--- src/rtl/wb_arbiter.sv ---
// Write-back arbiter: round-robin between execute and load/store results,
// one register-file write per cycle through a single output stage.
module wb_arbiter #(
    parameter int XLEN = 32
) (
    input  logic            clk_i,
    input  logic            rst_n_i,
    input  logic            exu_wb_valid_i,
    output logic            exu_wb_ready_o,
    input  logic [4:0]      exu_wb_addr_i,
    input  logic [XLEN-1:0] exu_wb_data_i,
    input  logic            lsu_wb_valid_i,
    output logic            lsu_wb_ready_o,
    input  logic [4:0]      lsu_wb_addr_i,
    input  logic [XLEN-1:0] lsu_wb_data_i,
    output logic            rd_wr_en_o,
    output logic [4:0]      rd_wr_addr_o,
    output logic [XLEN-1:0] rd_wr_data_o,
    input  logic [4:0]      rs1_rd_addr_i,
    input  logic [4:0]      rs2_rd_addr_i,
    output logic            rs1_busy_o,
    output logic            rs2_busy_o
);

    typedef enum logic {
        GNT_EXU = 1'b0,
        GNT_LSU = 1'b1
    } gnt_e;

    gnt_e            last_grant;
    logic            exu_gnt;
    logic            lsu_gnt;
    logic            xfer;
    logic [4:0]      sel_addr;
    logic [XLEN-1:0] sel_data;

    // The requester that lost the previous transfer wins a contention.
    always_comb begin
        exu_gnt = 1'b0;
        lsu_gnt = 1'b0;
        if (exu_wb_valid_i && lsu_wb_valid_i) begin
            exu_gnt = (last_grant == GNT_LSU);
            lsu_gnt = (last_grant == GNT_EXU);
        end else begin
            exu_gnt = exu_wb_valid_i;
            lsu_gnt = lsu_wb_valid_i;
        end
    end

    assign exu_wb_ready_o = exu_gnt;
    assign lsu_wb_ready_o = lsu_gnt;
    assign xfer           = exu_gnt | lsu_gnt;

    always_comb begin
        sel_addr = exu_wb_addr_i;
        sel_data = exu_wb_data_i;
        if (lsu_gnt) begin
            sel_addr = lsu_wb_addr_i;
            sel_data = lsu_wb_data_i;
        end
    end

    always_ff @(posedge clk_i or negedge rst_n_i) begin
        if (!rst_n_i) begin
            last_grant <= GNT_LSU;
        end else if (xfer) begin
            last_grant <= lsu_gnt ? GNT_LSU : GNT_EXU;
        end
    end

    // x0 writes are accepted but never reach the register file.
    always_ff @(posedge clk_i or negedge rst_n_i) begin
        if (!rst_n_i) begin
            rd_wr_en_o   <= 1'b0;
            rd_wr_addr_o <= '0;
            rd_wr_data_o <= '0;
        end else if (xfer) begin
            rd_wr_en_o   <= (sel_addr != 5'd0);
            rd_wr_addr_o <= sel_addr;
            rd_wr_data_o <= sel_data;
        end else begin
            rd_wr_en_o   <= 1'b0;
        end
    end

    function automatic logic busy_of(input logic [4:0] rs);
        logic hit;
        hit = 1'b0;
        if (exu_wb_valid_i && (exu_wb_addr_i == rs)) hit = 1'b1;
        if (lsu_wb_valid_i && (lsu_wb_addr_i == rs)) hit = 1'b1;
        if (rd_wr_en_o && (rd_wr_addr_o == rs))      hit = 1'b1;
        return hit && (rs != 5'd0);
    endfunction

    assign rs1_busy_o = busy_of(rs1_rd_addr_i);
    assign rs2_busy_o = busy_of(rs2_rd_addr_i);

endmodule
--- config.mk ---
export PLATFORM = ihp-sg13g2
export DESIGN_NAME = wb_arbiter
export DESIGN_NICKNAME = d
export VERILOG_FILES = /design/src/rtl/wb_arbiter.sv
export SDC_FILE = /design/constraint.sdc
export NUM_CORES = 1
export LEC_CHECK = 0
export BUFFER_PORTS_ARGS = -buffer_cell sg13g2_buf_2
export CAP_MARGIN = 10
export CORE_MARGIN = 20
export CORE_UTILIZATION = 54
export DETAILED_ROUTE_END_ITERATION = 12
export GPL_TIMING_DRIVEN = 0
export PLACE_DENSITY_LB_ADDON = 0.25
export SYNTH_ARGS = -nofsm -noshare
export SYNTH_HDL_FRONTEND = slang
export SYNTH_SLANG_ARGS = --single-unit
--- constraint.sdc ---
create_clock -name clk_i -period 2.64 [get_ports clk_i]
set_input_delay 0.132 -clock clk_i [delete_from_list [all_inputs] [get_ports clk_i]]
set_output_delay 0.132 -clock clk_i [all_outputs]
set_load 0.005 [all_outputs]
# Word level (Yosys, flattened, before mapping)
# Cells that the tools add are included.
dict set report word_totals {
  reg_bits 39
  latch_bits 0
  ramBits 0
  rom_bits 0
  in_bits 88
  out_inout_bits 42
  wordCells 36
  n_memories 0
}
dict set report op_classes {
  add_sub_neg 0
  multipliers 0
  n_div 0
  magnitude_cmp 0
  n_eq_ne 6
  n_shift 0
  n_mux 12
  n_bitwise 2
  n_reduce_logical 12
}
# cell n
set ops {}
lappend ops {{two-way mux 32 bit} 1}
lappend ops {{== test 5 bit} 6}
lappend ops {{nonzero test 5 bit} 3}
lappend ops {{two-way mux 1 bit} 10}
lappend ops {{logical AND 1 bit} 9}
lappend ops {{two-way mux 5 bit} 1}
lappend ops {{NOT 1 bit} 1}
lappend ops {{OR 1 bit} 1}

# Logic depth before layout (Yosys ltp)
dict set report depth {
  ltp_word 6
  ltp_mapped 7
  ltp_nobuf 4
}

# Worst setup path after synthesis
# OpenSTA, ideal clock, no wires.
dict set report synth_path {
  path_type {register to register}
  start {register last_grant}
  end {register rd_wr_data_o[23]}
  setup_time_ns 0.126
  arrival_ns 0.716
  t_required_ns 2.514
  slack_ns 1.798
  path_stages_with_launch 8
  path_buffers 3
  synth_period_minus_slack_ns 0.842
  path_cell_list {dfrbpq_1 > buf_4 > nand2b_2 > nand2_2 > buf_8 > buf_8 > nor2_2 > nor3_2}
}
dict set report synth_via {
  elab_chain_cells 3
  word_cells_on_any_way 5
  cone_classes {mux (3); bitwise (2)}
}
# element line_no
set synth_rtl {}
lappend synth_rtl {{start: declaration} 30} ;# gnt_e last_grant;
lappend synth_rtl {{start signal: assignment} 67} ;# last_grant <= lsu_gnt ? GNT_LSU : GNT_EXU;
lappend synth_rtl {{NOT 1 bit} 43} ;# lsu_gnt = (last_grant == GNT_EXU);
lappend synth_rtl {{two-way mux 1 bit} 41} ;# if (exu_wb_valid_i && lsu_wb_valid_i) begin
lappend synth_rtl {{two-way mux 32 bit / OR 1 bit (equally long branches)} {57, 52}}
lappend synth_rtl {{end signal: assignment} 80} ;# rd_wr_data_o <= sel_data;
lappend synth_rtl {{end: declaration} 18} ;# output logic [XLEN-1:0] rd_wr_data_o,
# Several ways; a longest one is shown, not always the timed one.
# A chain may end at the register's enable or synchronous reset.

# Worst setup path after layout
dict set report layout_path {
  start {register last_grant}
  end {register rd_wr_data_o[25]}
}
# The elaborated chain is that of the path after synthesis.

==> flow_summary.ini <==
[logic_synthesis]
avgSynthCellArea_um2 = 14.4
ys_seq_area_share_pct = 39.5
syn-instance-count = 337
yosys.area_share.xor_xnor_pct = 9.00
yosys_warnings = 1
ys_ff_latch = 39
synthFlopType = dfrbpq_1
synth_nets = 425
synthDistinctLibCells = 24
synth_compound_area_share_pct = 6.75
synth_comb_area_leader = simple AND/OR/NAND/NOR gates
yosys.area_share.simple_pct = 38.2
synthesis.area_mm2 = 0.00484
muxShareOfSynthArea_pct = 1.88

[worst_setup_path]
cp_max_fo = 8
critPathCapture = rd_wr_data_o[25]
ff2ff_setup_slack_ps = 1190
path_class = flip-flop to flip-flop
cpPeakStageDelay_ps = 220
critPathLaunch = last_grant
cp_cell_sequence = buf_4 -> nand2b_2 -> nand2_2 -> buf_8 -> buf_1 -> buf_8 -> buf_1 -> nor2_2 -> nor3_2
cp-end-kind = flip-flop
rr_endpoint = rd_wr_data_o[25]
crit_required_ps = 2740
reg2regPathDepth = 9
slowest_stage = buf_1
cp_data_arrival_time_ps = 1550
startpoint_type = flip-flop
r2r_start = last_grant

[clock_network]
cts_buffers = 9
clock_latency_ps = 230
ctsHoldBuffers = 0
cts_num_sinks = 39
cts_tree = done
post_cts_resized = 0
htreeDepth = 3
clock_path_buffers = 2
clkTransAtPathRegs_ps = 40
clock-root-buffer = buf_4
cts_post_setup_buffers_inserted = 0

[min_path]
min_path_type = input port to flip-flop

[flow_run]
maxCapViolCount = 0

[run_status]
outcome = finished clean

[timing]
rsz0062_at_grt = no
max_freq_mhz = 690
finalSetupTns_ps = 0
max_slew_margin_pct = 90.3
hold_violations = 0
slew_violations = 0
worst_pin_slew_ps = 244
drv_fanout = 0
layout_setup_ws_ps = 1190
period_share_pct = 54.9
finClkSkew_ps = 2.62
min_period_ps = 1450
setup_viol = 0

[global_routing]
grt_max_degree = 11
grt_util_all_layers_pct = 9.98
grt_antenna_before_repair = 0
grt_pass1_vias = 2923
grt_remaining_overflow = 0
grt_pass1_wl_um = 19900

[die]
die_area_mm2 = 0.0181
io_pins = 130
fp-row-count = 24
die_w_um = 135
die_h_um = 135
core_area_mm2 = 0.00853
tapCellCount = 0
initial_core_util_pct = 56.7

[drt]
ant_nets = 0
dr_total_vias = 2802
wirelength_um = 13200
remaining_drc_errors = 0
wl_per_cell_um = 26.4
via_per_inst = 5.62
drt_pass1_iterations = 4
first_iter_violations = 176

[final_layout]
antenna_cells = 0
fin_nets = 588
drive_above_1_share_pct = 33.1
area_growth_pct = 30.4
final_common_cell = buf_2
mostFrequentLayoutCells = 129 x buf_2, 69 x nor2_1, 39 x buf_1, 39 x dfrbpq_1, 34 x nand2b_1

[power_and_ir_drop]
p_leak_nw = 181
ir_drop_uv = 2050
powerDensity_mw_per_mm2 = 239

[placed_design]
gp_congestion = 0.550
post-dp-hpwl_um = 10900
port_buffers = 127
dp_slack_ps = 1040
-- critical path: cells and delay by family (launching register included) --
family                 cells  cell delay, ps
buffers and inverters      5             710
DFF                        1             170
and+or+nand+nor            4             440
-- metrics by stage --
step | util [%] | power [mW] | std cells | hold slack (ps) | instance area [µm²]
after global placement | 70.2 | 1.23 | 464 | 320 | 5990
after global routing | 73.9 | 1.57 | 499 | 72.8 | 6310
after floorplan | - | 1.07 | 337 | 229 | 4840
after CTS | 73.8 | 1.51 | 498 | 78.1 | 6300
after detailed placement | 72.2 | 1.25 | 488 | 323 | 6160
final | 73.9 | 1.51 | 499 | 89.7 | 6310
-- power by group --
part           switching (mW)  internal, mW
combinational           0.166         0.177
clock                   0.137         0.126
sequential             0.0282         0.872
-- state kept, by name (all words and copies together), names as in the netlist --
register and cells:
last_grant 1, rd_wr_addr_o 5, rd_wr_data_o 32, rd_wr_en_o 1
-- routing by layer --
metal   wire length (µm)  vias up  global-route usage, %  part of all wire (%)
Metal1                 -     1472                      -                     -
Metal2              7110     1231                   26.9                    54
Metal3              5480       99                   14.5                    42
Metal4               597        0                  0.159                   4.5
Metal5                 0        -                      0                     0
-- area by class of cell --
cell class / count / area (µm²)
Sequential cell: 39 / 1910
Clock buffer: 9 / 131
Multi-Input combinational cell: 274 / 2700
Inverter: 3 / 16.3
Clock inverter: 1 / 5.44
Fill cell: 410 / 2230
Buffer: 21 / 210
Timing Repair Buffer: 152 / 1330
-- worst min-delay path by stage --
stage,end,startpoint,depth (start not counted),slack [ps]
floorplan,last_grant,rst_n_i,0,230
global placement,rd_wr_data_o[16],lsu_wb_data_i[16],3,320
detailed placement,rd_wr_data_o[17],lsu_wb_data_i[17],3,320
CTS,rd_wr_data_o[17],lsu_wb_data_i[17],3,80
global route,rd_wr_data_o[26],lsu_wb_data_i[26],3,70
finish,rd_wr_data_o[17],lsu_wb_data_i[17],3,90
-- synth_stat cells, types with 9 or more instances --
cell	n	area share (%)
nor2_1	69	10
dfrbpq_1	39	39
nand2b_1	34	6.4
a21oi_1	33	6.2
or2_1	32	6.0
nor3_1	27	5.1
xor2_1	24	7.2
buf_1	14	2.1
nor2_2	10	2.3
nor3_2	10	3.4
nor4_1	9	2.0
-- logic make-up (layout without fill, tap and decap cells) --
logic type	Yosys count	count (layout)
AO/OA/AOI/OAI	36	36
flip-flops	39	39
XOR/XNOR	30	30
multiplexers	5	5
buffers and inverters	24	186
AND/OR/NAND/NOR	203	203
Power figures use the tool's default switching activity.
